<file path="src/rtl/alu_share_arb.sv">
// rtl/alu_share_arb.sv - two-requester arbiter sharing one combinational alu32 with a registered response slot
// Round-robin between execute pipe (0) and microsequencer (1); requester 1 may lock the ALU across beats.

module alu_share_arb #(
   parameter logic [31:0] FLAGS_RST = 32'h0000_0002,
   parameter logic        RR_INIT   = 1'b1
) (
   input  logic        CLK,
   input  logic        RST,
   input  logic        req0_valid,
   input  logic [2:0]  req0_op,
   input  logic [31:0] req0_a,
   input  logic [31:0] req0_b,
   output logic        req0_ready,
   input  logic        req1_valid,
   input  logic [2:0]  req1_op,
   input  logic [31:0] req1_a,
   input  logic [31:0] req1_b,
   input  logic        req1_lock,
   output logic        req1_ready,
   output logic [2:0]  alu_op,
   output logic [31:0] alu_a,
   output logic [31:0] alu_b,
   output logic [31:0] alu_flags_in,
   input  logic [31:0] alu_out,
   input  logic [31:0] alu_flags,
   output logic        rsp_valid,
   output logic        rsp_id,
   output logic [31:0] rsp_result,
   output logic [31:0] rsp_flags,
   input  logic        rsp_ready,
   output logic [31:0] flags_q
);

   typedef enum logic {
      ST_RR    = 1'b0,
      ST_LOCK1 = 1'b1
   } state_t;

   state_t      r_state;
   state_t      w_state_nxt;
   logic        r_last_grant;
   logic        r_rsp_valid;
   logic        r_rsp_id;
   logic [31:0] r_rsp_result;
   logic [31:0] r_rsp_flags;
   logic [31:0] r_flags;
   logic        w_ci;
   logic        w_issue;
   logic        w_gnt_id;
   logic        w_sel1;

   // Gating with RST keeps both readys low during the reset cycle.
   assign w_ci = RST && (!r_rsp_valid || rsp_ready);

   always_comb begin
      w_issue     = 1'b0;
      w_gnt_id    = 1'b0;
      w_state_nxt = r_state;
      case (r_state)
         ST_RR: begin
            if (req0_valid && req1_valid) begin
               w_gnt_id = ~r_last_grant;
               w_issue  = w_ci;
            end else if (req1_valid) begin
               w_gnt_id = 1'b1;
               w_issue  = w_ci;
            end else if (req0_valid) begin
               w_issue  = w_ci;
            end
         end
         ST_LOCK1: begin
            w_gnt_id = 1'b1;
            w_issue  = w_ci && req1_valid;
         end
         default: ;
      endcase
      if (w_issue && w_gnt_id)
         w_state_nxt = req1_lock ? ST_LOCK1 : ST_RR;
   end

   assign w_sel1       = w_issue && w_gnt_id;
   assign req0_ready   = w_issue && !w_gnt_id;
   assign req1_ready   = w_sel1;
   assign alu_op       = w_sel1 ? req1_op : req0_op;
   assign alu_a        = w_sel1 ? req1_a  : req0_a;
   assign alu_b        = w_sel1 ? req1_b  : req0_b;
   assign alu_flags_in = r_flags;

   always_ff @(posedge CLK) begin
      if (!RST) begin
         r_state      <= ST_RR;
         r_last_grant <= RR_INIT;
         r_rsp_valid  <= 1'b0;
         r_rsp_id     <= 1'b0;
         r_rsp_result <= 32'h0;
         r_rsp_flags  <= 32'h0;
         r_flags      <= FLAGS_RST;
      end else begin
         r_state <= w_state_nxt;
         if (w_issue) begin
            r_rsp_valid  <= 1'b1;
            r_rsp_id     <= w_gnt_id;
            r_rsp_result <= alu_out;
            r_rsp_flags  <= alu_flags;
            r_flags      <= alu_flags;
            r_last_grant <= w_gnt_id;
         end else if (rsp_ready) begin
            r_rsp_valid  <= 1'b0;
         end
      end
   end

   assign rsp_valid  = r_rsp_valid;
   assign rsp_id     = r_rsp_id;
   assign rsp_result = r_rsp_result;
   assign rsp_flags  = r_rsp_flags;
   assign flags_q    = r_flags;

endmodule

</file>
<file path="config.mk">
export PLATFORM = asap7
export DESIGN_NAME = alu_share_arb
export DESIGN_NICKNAME = d
export VERILOG_FILES = /design/src/rtl/alu_share_arb.sv
export SDC_FILE = /design/constraint.sdc
export NUM_CORES = 1
export LEC_CHECK = 0
export ABC_AREA = 1
export BUFFER_PORTS_ARGS = -buffer_cell BUFx2_ASAP7_75t_R
export CORE_MARGIN = 2.5
export CORE_UTILIZATION = 47
export CORNER = TC
export CTS_CLUSTER_SIZE = 12
export DETAILED_ROUTE_END_ITERATION = 8
export HOLD_SLACK_MARGIN = 15.0
export PLACE_DENSITY = 0.88
export SLEW_MARGIN = 20
export SYNTH_ARGS = -nofsm -noshare
export SYNTH_HDL_FRONTEND = slang
export SYNTH_SLANG_ARGS = --single-unit
</file>
<file path="constraint.sdc">
# times in ps, capacitances in fF
create_clock -name CLK -period 860 [get_ports CLK]
set_clock_uncertainty 20 [all_clocks]
set_input_delay 258 -clock CLK [delete_from_list [all_inputs] [get_ports CLK]]
set_output_delay 258 -clock CLK [all_outputs]
set_load 2 [all_outputs]
</file>
<file path="asap7_excerpts/config.mk">
# Excerpt of asap7/config.mk
# A value set with ?= is a default, which the design's own settings replace.
export DONT_USE_CELLS          = *x1p*_ASAP7* *xp*_ASAP7*
export DONT_USE_CELLS          += SDF* ICG*
export IO_PLACER_H             ?= M4
export IO_PLACER_V             ?= M5
export MIN_ROUTING_LAYER       ?= M2
export MIN_CLK_ROUTING_LAYER   ?= M4
export MAX_ROUTING_LAYER       ?= M7
</file>
<file path="asap7_excerpts/tech.lef">
# Excerpt of asap7/lef/asap7_tech_1x_201209.lef
LAYER M2
  TYPE ROUTING ;
  DIRECTION HORIZONTAL ;
  WIDTH 0.018 ;
  PITCH 0.045 0.036 ;
END M2
LAYER M3
  TYPE ROUTING ;
  DIRECTION VERTICAL ;
  PITCH 0.036 ;
  WIDTH 0.018 ;
END M3
LAYER M4
  TYPE ROUTING ;
  DIRECTION HORIZONTAL ;
  PITCH 0.048 ;
  WIDTH 0.024 ;
END M4
LAYER M5
  TYPE ROUTING ;
  DIRECTION VERTICAL ;
  PITCH 0.048 ;
  WIDTH 0.024 ;
END M5
LAYER M6
  TYPE ROUTING ;
  DIRECTION HORIZONTAL ;
  PITCH 0.064 ;
  WIDTH 0.032 ;
END M6
LAYER M7
  TYPE ROUTING ;
  DIRECTION VERTICAL ;
  PITCH 0.064 ;
  WIDTH 0.032 ;
  TYPE ROUTING ;
  DIRECTION VERTICAL ;
END M7
# Excerpt of asap7/lef/asap7sc7p5t_28_R_1x_220121a.lef
SITE asap7sc7p5t
  CLASS CORE ;
  SIZE 0.054 BY 0.270 ;
END asap7sc7p5t
</file>
<file path="asap7_excerpts/setRC.tcl">
# Excerpt of asap7/setRC.tcl
# kohm/um and fF/um, for estimates until the routed wires are extracted.
set_layer_rc -layer M2 -resistance 4.62311E-02 -capacitance 1.84542E-01
set_layer_rc -layer M3 -resistance 3.63251E-02 -capacitance 1.53955E-01
set_layer_rc -layer M4 -resistance 2.03083E-02 -capacitance 1.89434E-01
set_layer_rc -layer M5 -resistance 1.93005E-02 -capacitance 1.71593E-01
set_layer_rc -layer M6 -resistance 1.18619E-02 -capacitance 1.76146E-01
set_layer_rc -layer M7 -resistance 1.25311E-02 -capacitance 1.47030E-01
set_wire_rc -signal -resistance 3.23151E-02 -capacitance 1.73323E-01
set_wire_rc -clock -resistance 5.13971E-02 -capacitance 1.44549E-01
</file>
<file path="asap7_excerpts/cells.lib">
/* Excerpt of the cell library that the flow read, with its values unchanged. It holds, for a
   selection of cell families, the type with the most total area after synthesis (run 1). It also
   covers part of the worst setup path after synthesis (run 1). Delay tables are given for some arcs
   of that path. Of an arc's conditions, only those that set its delay on the path are kept. Further
   tables are examples, with their first few index points only. Units and nominal conditions, the
   same in each file, are given once. Everything else is left out. */
/* asap7/lib/NLDM/asap7sc7p5t_AO_RVT_TT_nldm_211120.lib.gz */
library (asap7sc7p5t_AO_RVT_TT_nldm_211120) {
  delay_model : table_lookup;
  capacitive_load_unit (1,ff);
  leakage_power_unit : "1pW";
  time_unit : "1ps";
  voltage_unit : "1V";
  input_threshold_pct_fall : 50;
  input_threshold_pct_rise : 50;
  nom_temperature : 25;
  nom_voltage : 0.7;
  output_threshold_pct_fall : 50;
  output_threshold_pct_rise : 50;
  slew_lower_threshold_pct_fall : 10;
  slew_lower_threshold_pct_rise : 10;
  slew_upper_threshold_pct_fall : 90;
  slew_upper_threshold_pct_rise : 90;
  operating_conditions (PVT_0P7V_25C) {
    process : 1;
    temperature : 25;
    voltage : 0.7;
  }
  lu_table_template (delay_template_7x7_x1) {
    variable_1 : input_net_transition;
    variable_2 : total_output_net_capacitance;
  }
  cell (AOI21x1_ASAP7_75t_R) {
    area : 0.11664;
    pin (Y) {
      direction : output;
      function : "(!A1 * !B) + (!A2 * !B)";
      max_capacitance : 23.04;
      timing () {
        related_pin : "A2";
        timing_sense : negative_unate;
        timing_type : combinational;
        cell_rise (delay_template_7x7_x1) {
          index_1 ("5, 10, 20, 40, 80, 160, 320");
          index_2 ("0.36, 0.72, 1.44, 2.88, 5.76, 11.52, 23.04");
          values ( \
            "8.81627, 10.2534, 13.0825, 18.6841, 29.846, 52.1161, 96.6249", \
            "10.205, 11.6247, 14.4887, 20.0967, 31.2791, 53.5571, 98.0454", \
            "12.4691, 14.1163, 17.1697, 22.8172, 33.9947, 56.2696, 100.784", \
            "15.6743, 17.6764, 21.3561, 27.8388, 39.3208, 61.6117, 106.311", \
            "20.0445, 22.7222, 27.3163, 35.4464, 48.9634, 72.4076, 117.14", \
            "26.1347, 29.6034, 35.6474, 46.218, 63.007, 91.2883, 138.723", \
            "35.3782, 39.8761, 47.9934, 61.3944, 83.2175, 118.549, 175.997" \
          );
        }
      }
    }
    pin (A1) {
      direction : input;
      capacitance : 1.11252;
      rise_capacitance : 1.09883;
      fall_capacitance : 1.11252;
    }
    pin (A2) {
      direction : input;
      capacitance : 0.963289;
      rise_capacitance : 0.963289;
      fall_capacitance : 0.962465;
    }
    pin (B) {
      direction : input;
      capacitance : 1.13437;
      rise_capacitance : 1.13437;
      fall_capacitance : 1.1324;
    }
  }
}
/* asap7/lib/NLDM/asap7sc7p5t_INVBUF_RVT_TT_nldm_220122.lib.gz */
library (asap7sc7p5t_INVBUF_RVT_TT_nldm_211120) {
  cell (BUFx2_ASAP7_75t_R) {
    area : 0.0729;
    leakage_power () {
      value : 136.426;
    }
    pin (Y) {
      direction : output;
      function : "A";
      max_capacitance : 92.16;
    }
    pin (A) {
      direction : input;
      capacitance : 0.534279;
      rise_capacitance : 0.534279;
      fall_capacitance : 0.53423;
    }
  }
  cell (INVx1_ASAP7_75t_R) {
    area : 0.04374;
    leakage_power () {
      value : 51.1588;
    }
    pin (Y) {
      direction : output;
      function : "!A";
      max_capacitance : 46.08;
    }
    pin (A) {
      direction : input;
      capacitance : 0.619928;
      rise_capacitance : 0.619928;
      fall_capacitance : 0.619647;
    }
  }
}
/* asap7/lib/NLDM/asap7sc7p5t_OA_RVT_TT_nldm_211120.lib.gz */
library (asap7sc7p5t_OA_RVT_TT_nldm_211120) {
  lu_table_template (delay_template_7x7_x1) {
    variable_1 : input_net_transition;
    variable_2 : total_output_net_capacitance;
  }
  cell (OAI21x1_ASAP7_75t_R) {
    area : 0.11664;
    leakage_power () {
      value : 140.085;
    }
    pin (Y) {
      direction : output;
      function : "(!A1 * !A2) + (!B)";
      max_capacitance : 46.08;
      timing () {
        related_pin : "B";
        timing_sense : negative_unate;
        timing_type : combinational;
        when : "(!A1 * A2)";
        cell_fall (delay_template_7x7_x1) {
          index_1 ("5, 10, 20, 40, 80, 160, 320");
          index_2 ("0.72, 1.44, 2.88, 5.76, 11.52, 23.04, 46.08");
          values ( \
            "8.22744, 10.3949, 14.5718, 22.8155, 39.2879, 71.8663, 137.19", \
            "9.81541, 11.8825, 16.1018, 24.424, 40.7615, 73.4679, 138.733", \
            "12.418, 15.0063, 19.373, 27.5656, 44.0847, 76.5652, 142.019", \
            "15.9785, 19.4435, 25.0625, 34.3845, 50.7779, 83.1818, 148.368", \
            "20.6534, 25.3402, 32.9824, 45.1841, 64.108, 96.8758, 162.109", \
            "26.772, 32.9743, 43.1117, 59.5788, 85.2036, 123.983, 189.428", \
            "34.6669, 42.8067, 56.4126, 78.2367, 112.787, 164.733, 242.815" \
          );
        }
      }
    }
    pin (A1) {
      direction : input;
      capacitance : 1.1124;
      rise_capacitance : 1.1124;
      fall_capacitance : 1.09705;
    }
    pin (A2) {
      direction : input;
      capacitance : 0.952497;
      rise_capacitance : 0.952497;
      fall_capacitance : 0.952422;
    }
    pin (B) {
      direction : input;
      capacitance : 1.25069;
      rise_capacitance : 1.24855;
      fall_capacitance : 1.25069;
    }
  }
}
/* asap7/lib/NLDM/asap7sc7p5t_SEQ_RVT_TT_nldm_220123.lib */
library (asap7sc7p5t_SEQ_RVT_TT_nldm_220123) {
  power_lut_template (passive_power_template_7x1) {
    variable_1 : input_transition_time;
  }
  cell (DFFHQNx1_ASAP7_75t_R) {
    area : 0.2916;
    leakage_power () {
      value : 229.737;
    }
    pin (QN) {
      direction : output;
      function : "IQN";
      max_capacitance : 46.08;
    }
    pin (CLK) {
      direction : input;
      capacitance : 0.474736;
      rise_capacitance : 0.474467;
      fall_capacitance : 0.474736;
      internal_power () {
        when : "(!D * !QN)";
        fall_power (passive_power_template_7x1) {
          index_1 ("5, 10, 20");
          values ( \
            "0.573837, 0.570405, 0.564506" \
          );
        }
      }
    }
    pin (D) {
      direction : input;
      capacitance : 0.558822;
      rise_capacitance : 0.558822;
      fall_capacitance : 0.555706;
    }
    ff (IQN,IQNN) {
      clocked_on : "CLK";
      next_state : "!D";
    }
  }
}
/* asap7/lib/NLDM/asap7sc7p5t_SIMPLE_RVT_TT_nldm_211120.lib.gz */
library (asap7sc7p5t_SIMPLE_RVT_TT_nldm_211120) {
  cell (NAND3x1_ASAP7_75t_R) {
    area : 0.16038;
    leakage_power () {
      value : 116.986;
    }
    pin (Y) {
      direction : output;
      function : "(!A) + (!B) + (!C)";
      max_capacitance : 46.08;
    }
    pin (A) {
      direction : input;
      capacitance : 1.29358;
      rise_capacitance : 1.29249;
      fall_capacitance : 1.29358;
    }
    pin (B) {
      direction : input;
      capacitance : 1.26033;
      rise_capacitance : 1.26033;
      fall_capacitance : 1.20717;
    }
    pin (C) {
      direction : input;
      capacitance : 1.208;
      rise_capacitance : 1.208;
      fall_capacitance : 1.14982;
    }
  }
}
</file>
=== The excerpt's cells in the synthesized netlist (run 1) ===
{| class="wikitable"
|+ Instances and area
! cell !! number !! area of all instances (um2)
|-
| DFFHQNx1 || 69 || 20.120
|-
| NAND3x1 || 70 || 11.227
|-
| OAI21x1 || 69 || 8.048
|-
| BUFx2 || 93 || 6.780
|-
| INVx1 || 137 || 5.992
|-
| AOI21x1 || 4 || 0.467
|-
| other types (11) || 214 || 18.881
|-
| total || 656 || 71.515
|}

=== Worst setup path after synthesis (run 1), arc by arc ===
OpenSTA, ideal clock, no wires.

* Path kind: input port to output port
* Input arrival: 258.0 ps

{| class="wikitable"
|+ Arc by arc
! cell !! timing arc !! edges !! input transition (ps) !! fanout !! output load (fF) !! cell delay (ps) !! output arrival (ps)
|-
| AOI21x1 || A2 -> Y || fall -> rise || 0.0 || 2 || 2.44 || 15.5 || 273.5
|-
| NOR2x2 || A -> Y || rise -> fall || 29.7 || 10 || 6.84 || 26.3 || 299.9
|-
| BUFx3 || A -> Y || fall -> fall || 31.8 || 10 || 5.79 || 31.8 || 331.7
|-
| BUFx2 || A -> Y || fall -> fall || 18.0 || 10 || 11.50 || 41.0 || 372.7
|-
| NAND3x1 || C -> Y || fall -> rise || 42.4 || 1 || 1.25 || 29.8 || 402.6
|-
| OAI21x1 || B -> Y || rise -> fall || 30.2 || 1 || 2.00 || 19.2 || 421.8
|}

* Data arrival time: 421.8 ps
* Data required time: 582.0 ps
* Path slack: 160.2 ps

==> results.cfg, run 1 <==
[status]
status = finished, final reports clean

[setup_path]
crit_family = buffers and inverters
crit_chain = BUFx2 -> OAI21x1 -> NOR2x2 -> BUFx10 -> NAND3x1 -> OAI21x1 -> BUFx2
reg2reg_to = rsp_flags[18]
start_kind = input port
path_max_fanout = 135
cp.required_ps = 582
cp.depth = 7
startpoint = RST
cp_num_buf_inv = 3
r2r_slack_ps = 457
end_kind = output pin
worst-r2r-cell-count = 6
r2r-start = r_state
crit_type = input port to output pin
critPathArrivalTime_ps = 515
slowest_delay_ps = 58
critPathCapture = alu_b[9]
critPathSlowestCell = NAND3x1

[drt]
postRouteAntennaNets = 0
drt_iter0_markers = 142
drc = 0
firstDrtPassIters = 4
viasPerCell = 6.09
m3_length_um = 1050
wl_m2_um = 687
wirelength_um = 2780
wl_per_cell_um = 2.62
vias = 6466
wl_m4_um = 541

[placement]
placed_cells = 1047
placed_area_um2 = 96.4
place.gp.congestion = 0.585
io_buffers = 402
dpl.hpwl_um = 2400

[floorplan]
start_util_pct = 49.1
die_x_um = 17.3
pin_count = 403
die_h_um = 17.3
die-area_um2 = 301
core_um2 = 146
fp-row-count = 44

[final_layout]
fin_util_pct = 67.7
area_delta_synth_final_pct = 37.9
layout.cells.non_filler = 1062
fill_cells = 794
layout.area.seq_um2 = 20.1
nNetsFinal = 1174
final_cell_area_um2 = 98.6
antennaDiodeCount = 0
drive_gt1_share_pct = 50.7
multi_input_area_um2 = 37.5

[logic_synthesis]
synth.yosys.warnings = 1
yosys_most_used_dff = DFFHQNx1
synth_nets = 860
postSynthCellCount = 656
synth_seq_cells = 69
synth_top_cells_by_count = INVx1, BUFx2, NAND3x1
yosysMostFrequentCell = INVx1
yosysSeqAreaShare_pct = 28.1
synthTopCellsByArea = DFFHQNx1, NAND3x1, OAI21x1, BUFx2, INVx1
postSynthAreaPerCell_um2 = 0.109
ys_async_sr_fraction_pct = 0
synth.distinct_cells = 17
synth.top_cell.area_share_pct = 28.1
synth_top_cell_by_area = DFFHQNx1
synth_area_um2 = 71.5

[pwr]
irDropWorstVdd_mv = 1.36
power_leakage_nw = 84.8
powerDensity_nw_per_um2 = 3180

[clocking]
htreeDepth = 3
cts_hold_buf = 0
cts_buffers = 9
cts-root-buf = BUFx4
cts_sinks = 69
cts_resized = 0
post_cts.repair.setup_buffers = 0
clock_latency_ps = 61
clock_path_buffers = 2
cts_tree = done
clkSlewWorstSetupHoldPaths_ps = 22

[timing]
post-route-period-util_pct = 92.2
setup_viol = 0
slew_violations = 0
setup_tns_ps = 0
relSlewSlack_pct = 39.7
hold_viol = 0
rsz0062_at_grt = false
fmax_mhz = 1260
fin_crit_ps = 793
worst_slew_pin_slew_ps = 193

[min_path]
min_path_type = flip-flop to flip-flop

[global_routing]
grt_pass1_wl_um = 3920
overflow = 0
grt_pass1_vias = 6472
grt_usage_pct = 10.7
grt_max_degree = 136

[job]
cap_violations = 0
-- placed cells by master (no fill, tap or decap), drive strengths merged --
cell type	count
INV	141
DFFHQN	69
OR2	2
NOR2	66
AO21	63
OAI21	69
NAND3	70
AND2	63
BUF	420
NAND2	6
OA21	1
AOI21	4
-- worst reg2reg max path, stage delays in order, from the launching register on --
cell      delay [ps]
DFFHQNx1          64
AOI21x1           25
NOR2x2            21
BUFx10            53
INVx2             67
BUFx3             74
AO21x1            66
-- per-stage QoR --
stage,hold slack (ps),total power [mW],worst slack (ps)
global route,53.9,0.324,62.3
finish,50.8,0.313,66.7
CTS,51.0,0.316,88.9
detailed placement,50.6,0.234,86.4
global placement,49.2,0.233,87.9
floorplan,50.0,0.191,160
-- cell families (layout without fill, tap and decap cells) --
group                  count (synthesis)  after routing  synth area share, %
and+or+nand+nor                      207            207                 32.6
DFF                                   69             69                 28.1
buffers and inverters                243            561                 19.5
AOI/OAI and AO/OA                    137            137                 19.8
-- state kept, by name (all words and copies together) (netlist names) --
| signal | count |
|---|---|
| r_state | 1 |
| rsp_valid | 1 |
| alu_flags_in | 1 |
| rsp_flags | 32 |
| rsp_result | 32 |
| rsp_id | 1 |
| r_last_grant | 1 |
-- cell type report --
cell class	count	share of cell area [%]
inverters	138	6.18
clock inverters	3	0.251
flip-flops and latches	69	20.4
multi-input cells	344	38.0
repair buffers	408	30.5
clock buffers	12	2.03
well taps	88	2.60
-- metal layers --
layer | vias up | share of wire, % | GRT usage (%)
M1 | 2562 | - | -
M2 | 3024 | 25 | 14.7
M3 | 576 | 38 | 17.5
M4 | 296 | 19 | 11.1
M5 | 8 | 18 | 10.8
M6 | 0 | 0.18 | 0.162
M7 | - | 0 | 0
-- worst min-delay path by stage --
stage                              start              to  cells past startpoint
final                             rsp_id          rsp_id                      3
after global routing      rsp_result[30]  rsp_result[30]                      2
after CTS                         rsp_id          rsp_id                      3
after detailed placement          rsp_id          rsp_id                      3
after global placement            rsp_id          rsp_id                      3
after floorplan             r_last_grant    r_last_grant                      2
-- power by group --
part | total (mW) | switching (mW) | leakage, nW | internal (mW)
logic | 0.117 | 0.0643 | 66.1 | 0.0529
clock network | 0.0838 | 0.0354 | 3.10 | 0.0484
registers | 0.112 | 0.00621 | 15.6 | 0.106
total | 0.313 | 0.106 | 84.8 | 0.207
Power figures use the tool's default switching activity.
==> inputs of run 2 (changes only) <==
Settings changed: ABC_AREA 1 to default, CORE_UTILIZATION 47 to 52, PLACE_DENSITY 0.88 to 0.89.
==> results.cfg, run 2 <==
[drt]
firstDrtPassIters = 6
drc = 0
wl_per_cell_um = 2.89
postRouteAntennaNets = 0
vias = 10522
drt_iter0_markers = 345
wirelength_um = 3750
viasPerCell = 8.13

[timing]
slew_violations = 0
setup_viol = 0
rsz0062_at_grt = false
setup_tns_ps = 0
worst_slew_pin_slew_ps = 216
fin_ws_ps = 90.5
fmax_mhz = 1300
post-route-period-util_pct = 89.5
relSlewSlack_pct = 32.5
hold_viol = 0
fin_crit_ps = 770

[logic_synthesis]
postSynthAreaPerCell_um2 = 0.106
ys_async_sr_fraction_pct = 0
synth_nets = 1139
synth_top_cells_by_count = AND2x2, BUFx2, OA211x2
synth.yosys.warnings = 1
synth_area_um2 = 99.3
synthTopCellsByArea = DFFHQNx1, AND2x2, OA211x2, BUFx2, AO32x1
postSynthCellCount = 935
yosysSeqAreaShare_pct = 20.3
yosysMostFrequentCell = AND2x2
synth.top_cell.area_share_pct = 20.3
yosys_most_used_dff = DFFHQNx1
synth_top_cell_by_area = DFFHQNx1
synth.distinct_cells = 21
synth_seq_cells = 69

[floorplan]
die-area_um2 = 354
pin_count = 403
die_h_um = 18.8
core_um2 = 186
fp-row-count = 50
die_x_um = 18.8
start_util_pct = 53.4

[clocking]
cts_resized = 0
cts_tree = done
htreeDepth = 3
clkSlewWorstSetupHoldPaths_ps = 24
cts_buffers = 9
clock_latency_ps = 65
cts_hold_buf = 0
cts_sinks = 69
clock_path_buffers = 2
post_cts.repair.setup_buffers = 0
cts-root-buf = BUFx4

[pwr]
power_leakage_nw = 113
irDropWorstVdd_mv = 0.873
powerDensity_nw_per_um2 = 2780

[global_routing]
grt_pass1_vias = 9323
grt_max_degree = 78
grt_pass1_wl_um = 5450
overflow = 0
grt_usage_pct = 12.0

[placement]
dpl.hpwl_um = 2830
io_buffers = 402
placed_area_um2 = 120
pre_cts_ws_ps = 95.1
place.gp.congestion = 0.560
placed_cells = 1276

[final_layout]
area_delta_synth_final_pct = 23.6
final_cell_mix = BUFx2, AND2x2, OA211x2
nNetsFinal = 1393
mostFrequentLayoutCell = BUFx2
fin_util_pct = 66.0
layout.area.seq_um2 = 20.1
final_cell_area_um2 = 123
antennaDiodeCount = 0
layout.cells.non_filler = 1294
drive_gt1_share_pct = 65.7
fill_cells = 1015
multi_input_area_um2 = 62.1

[setup_path]
path_max_fanout = 44
cp.required_ps = 582
end_kind = output pin
start_kind = input port
critPathArrivalTime_ps = 492
crit_type = input port to output pin

[min_path]
min_path_type = flip-flop to flip-flop

[job]
cap_violations = 0

[status]
status = finished, final reports clean
## run 2: cell types whose count changed after synthesis, moves of 4 or more
cell     delta
OR4x1      +67
INVx1      -68
NAND2x1     -4
BUFx2      +59
AO32x1     +67
OA211x2   +134
OAI21x1    -66
AND2x2    +139
BUFx6f     +11
BUFx3       +5
AND4x1     +68
NOR2x1     -63
NAND3x1    -70
## run 2: metrics by stage
stage	power (mW)	hold slack (ps)
after floorplan	0.224	50.6
after global placement	0.269	53.0
after detailed placement	0.271	53.9
after CTS	0.341	54.5
after global routing	0.351	56.9
final	0.341	54.7
## run 2: kinds of logic after synthesis
kind of cell    share of synthesized area [%]
compound gates                           30.2
buf+inv                                  17.2
flops                                    20.3
simple gates                             32.3
## run 2: layout make-up
type | count | area share (%)
Tap cell | 100 | 2.38
Timing Repair Buffer | 421 | 26.0
Clock inverter | 5 | 0.974
Sequential cell | 69 | 16.4
Clock buffer | 11 | 1.08
Inverter | 71 | 2.58
Multi-Input combinational cell | 617 | 50.6
## run 2: per-layer routing
metal	GRT usage (%)	wire [µm]
M2	22.0	1060
M7	0	0
M5	8.21	428
M3	20.4	1550
M4	9.03	708
M6	0	3
## run 2: worst paths after layout
check | start | endpoint | slack, ps | cells past startpoint
min reg2reg | alu_flags_in[1] | alu_flags_in[1] | 55 | 2
max | rsp_ready | alu_b[8] | 90 | 6
max reg2reg | r_state | rsp_flags[22] | 472 | 5
min | alu_flags_in[1] | alu_flags_in[1] | 55 | 2
## run 2: worst max-delay path: stages
cell and delay (ps):
BUFx2 21, OA21x2 51, BUFx6f 43, OA211x2 48
OR4x1 34, BUFx2 24
## run 2: power by group
part           switching [mW]  total [mW]  internal, mW
clock                  0.0405      0.0732        0.0328
sequential            0.00268       0.108         0.105
combinational          0.0799       0.160        0.0801
==> inputs of run 3 (changes only) <==
Settings changed: CTS_BUF_LIST from default to BUFx8_ASAP7_75t_R BUFx16f_ASAP7_75t_R.
==> results.cfg, run 3 (synthesis results as in run 2) <==
[status]
status = finished, final reports clean

[timing]
hold_viol = 0
slew_violations = 0
fmax_mhz = 1300
fin_crit_ps = 769
post-route-period-util_pct = 89.4
setup_tns_ps = 0
setup_viol = 0
relSlewSlack_pct = 36.8
rsz0062_at_grt = false
holdWs_ps = 55.0
worst_slew_pin_slew_ps = 202

[floorplan]
die-area_um2 = 354
core_um2 = 186
start_util_pct = 53.4
fp-row-count = 50
pin_count = 403
die_h_um = 18.8
die_x_um = 18.8

[setup_path]
crit_family = compound AO/OA/AOI/OAI gates
slowest_delay_ps = 51
critPathSlowestCell = OA21x2
start_kind = input port
cp_common_cell = BUFx2
cp_num_buf_inv = 3
crit_type = input port to output pin
end_kind = output pin
reg2reg_to = rsp_flags[21]
r2r_slack_ps = 479
path_max_fanout = 44
worst-r2r-cell-count = 5
crit_chain = BUFx2 -> OA21x2 -> BUFx6f -> OA211x2 -> OR4x1 -> BUFx2
r2r-start = r_state
cp.required_ps = 582
startpoint = rsp_ready
critPathArrivalTime_ps = 491

[job]
cap_violations = 0

[clocking]
cts-root-buf = BUFx8
cts_buffers = 9
htreeDepth = 3
cts_sinks = 69
clkSlewWorstSetupHoldPaths_ps = 16
post_cts.repair.setup_buffers = 0
cts_tree = done
clock_path_buffers = 2
cts_resized = 0
cts_hold_buf = 0
clock_latency_ps = 54

[pwr]
irDropWorstVdd_mv = 1.21
power_leakage_nw = 113
powerDensity_nw_per_um2 = 2850

[min_path]
min_path_type = flip-flop to flip-flop
min_to = alu_flags_in[1]
holdPathStages = 2
min_from = alu_flags_in[1]

[global_routing]
grt_usage_pct = 12.0
grt_max_degree = 78
grt_pass1_vias = 9298
overflow = 0
grt_pass1_wl_um = 5460

[placement]
placed_cells = 1276
io_buffers = 402
place.gp.congestion = 0.560
dpl.hpwl_um = 2830

[final_layout]
drive_gt1_share_pct = 65.7
antennaDiodeCount = 0
fill_cells = 1021
layout.area.seq_um2 = 20.1
mostFrequentLayoutCell = BUFx2
layout.cells.non_filler = 1294
nNetsFinal = 1393
area_delta_synth_final_pct = 23.9
multi_input_area_um2 = 62.1
final_cell_mix = BUFx2, AND2x2, OA211x2

[drt]
viasPerCell = 8.17
wl_per_cell_um = 2.90
drc = 0
postRouteAntennaNets = 0
wirelength_um = 3760
vias = 10566
drt_iter0_markers = 351
firstDrtPassIters = 4
-- run 3: worst max-delay path by stage --
stage / slack, ps / depth (start not counted) / endpoint
after floorplan: 170 / 6 / alu_a[0]
after global placement: 97 / 6 / alu_b[9]
after detailed placement: 95 / 6 / alu_b[6]
after CTS: 96 / 6 / alu_b[6]
after global routing: 83 / 6 / alu_b[6]
final: 91 / 6 / alu_b[8]
-- run 3: report_power, final --
group / leakage (nW) / internal, mW / switching (mW) / total, mW
Clock: 2.97 / 0.0404 / 0.0419 / 0.0823
Sequential: 15.7 / 0.106 / 0.00268 / 0.109
Combinational: 94.5 / 0.0801 / 0.0801 / 0.160
Total: 113 / 0.226 / 0.125 / 0.351
-- run 3: metrics by stage --
| stage | cell area (µm²) | total power [mW] | utilization [%] | setup WS (ps) |
|---|---|---|---|---|
| 4_1_cts | 123 | 0.351 | 65.9 | 95.5 |
| 6_report | 123 | 0.351 | 66.2 | 91.1 |
| 5_1_grt | 123 | 0.361 | 66.2 | 82.5 |
| 3_3_place_gp | 120 | 0.269 | 64.4 | 97.0 |
| 2_1_floorplan | 99.3 | 0.224 | - | 170 |
| 3_5_place_dp | 120 | 0.271 | 64.4 | 95.1 |
-- run 3: final cells by class --
class / count / share of cell area [%]
Tap cell: 100 / 2.37
Timing Repair Buffer: 421 / 25.9
Clock inverter: 7 / 1.07
Clock buffer: 9 / 1.28
Sequential cell: 69 / 16.4
Multi-Input combinational cell: 617 / 50.4
Inverter: 71 / 2.57
-- run 3: worst register-to-register path, stage delays in order (launching register included) --
cell	delay [ps]
DFFHQNx2	59
BUFx3	63
AOI21x1	43
BUFx3	57
OA211x2	110
AO21x1	24
-- run 3: routing by layer --
metal / global-route usage, % / routed length [µm]
M2: 22.1 / 1060
M3: 20.6 / 1550
M4: 8.88 / 719
M5: 8.13 / 423
M6: 0 / 0
M7: 0 / 0
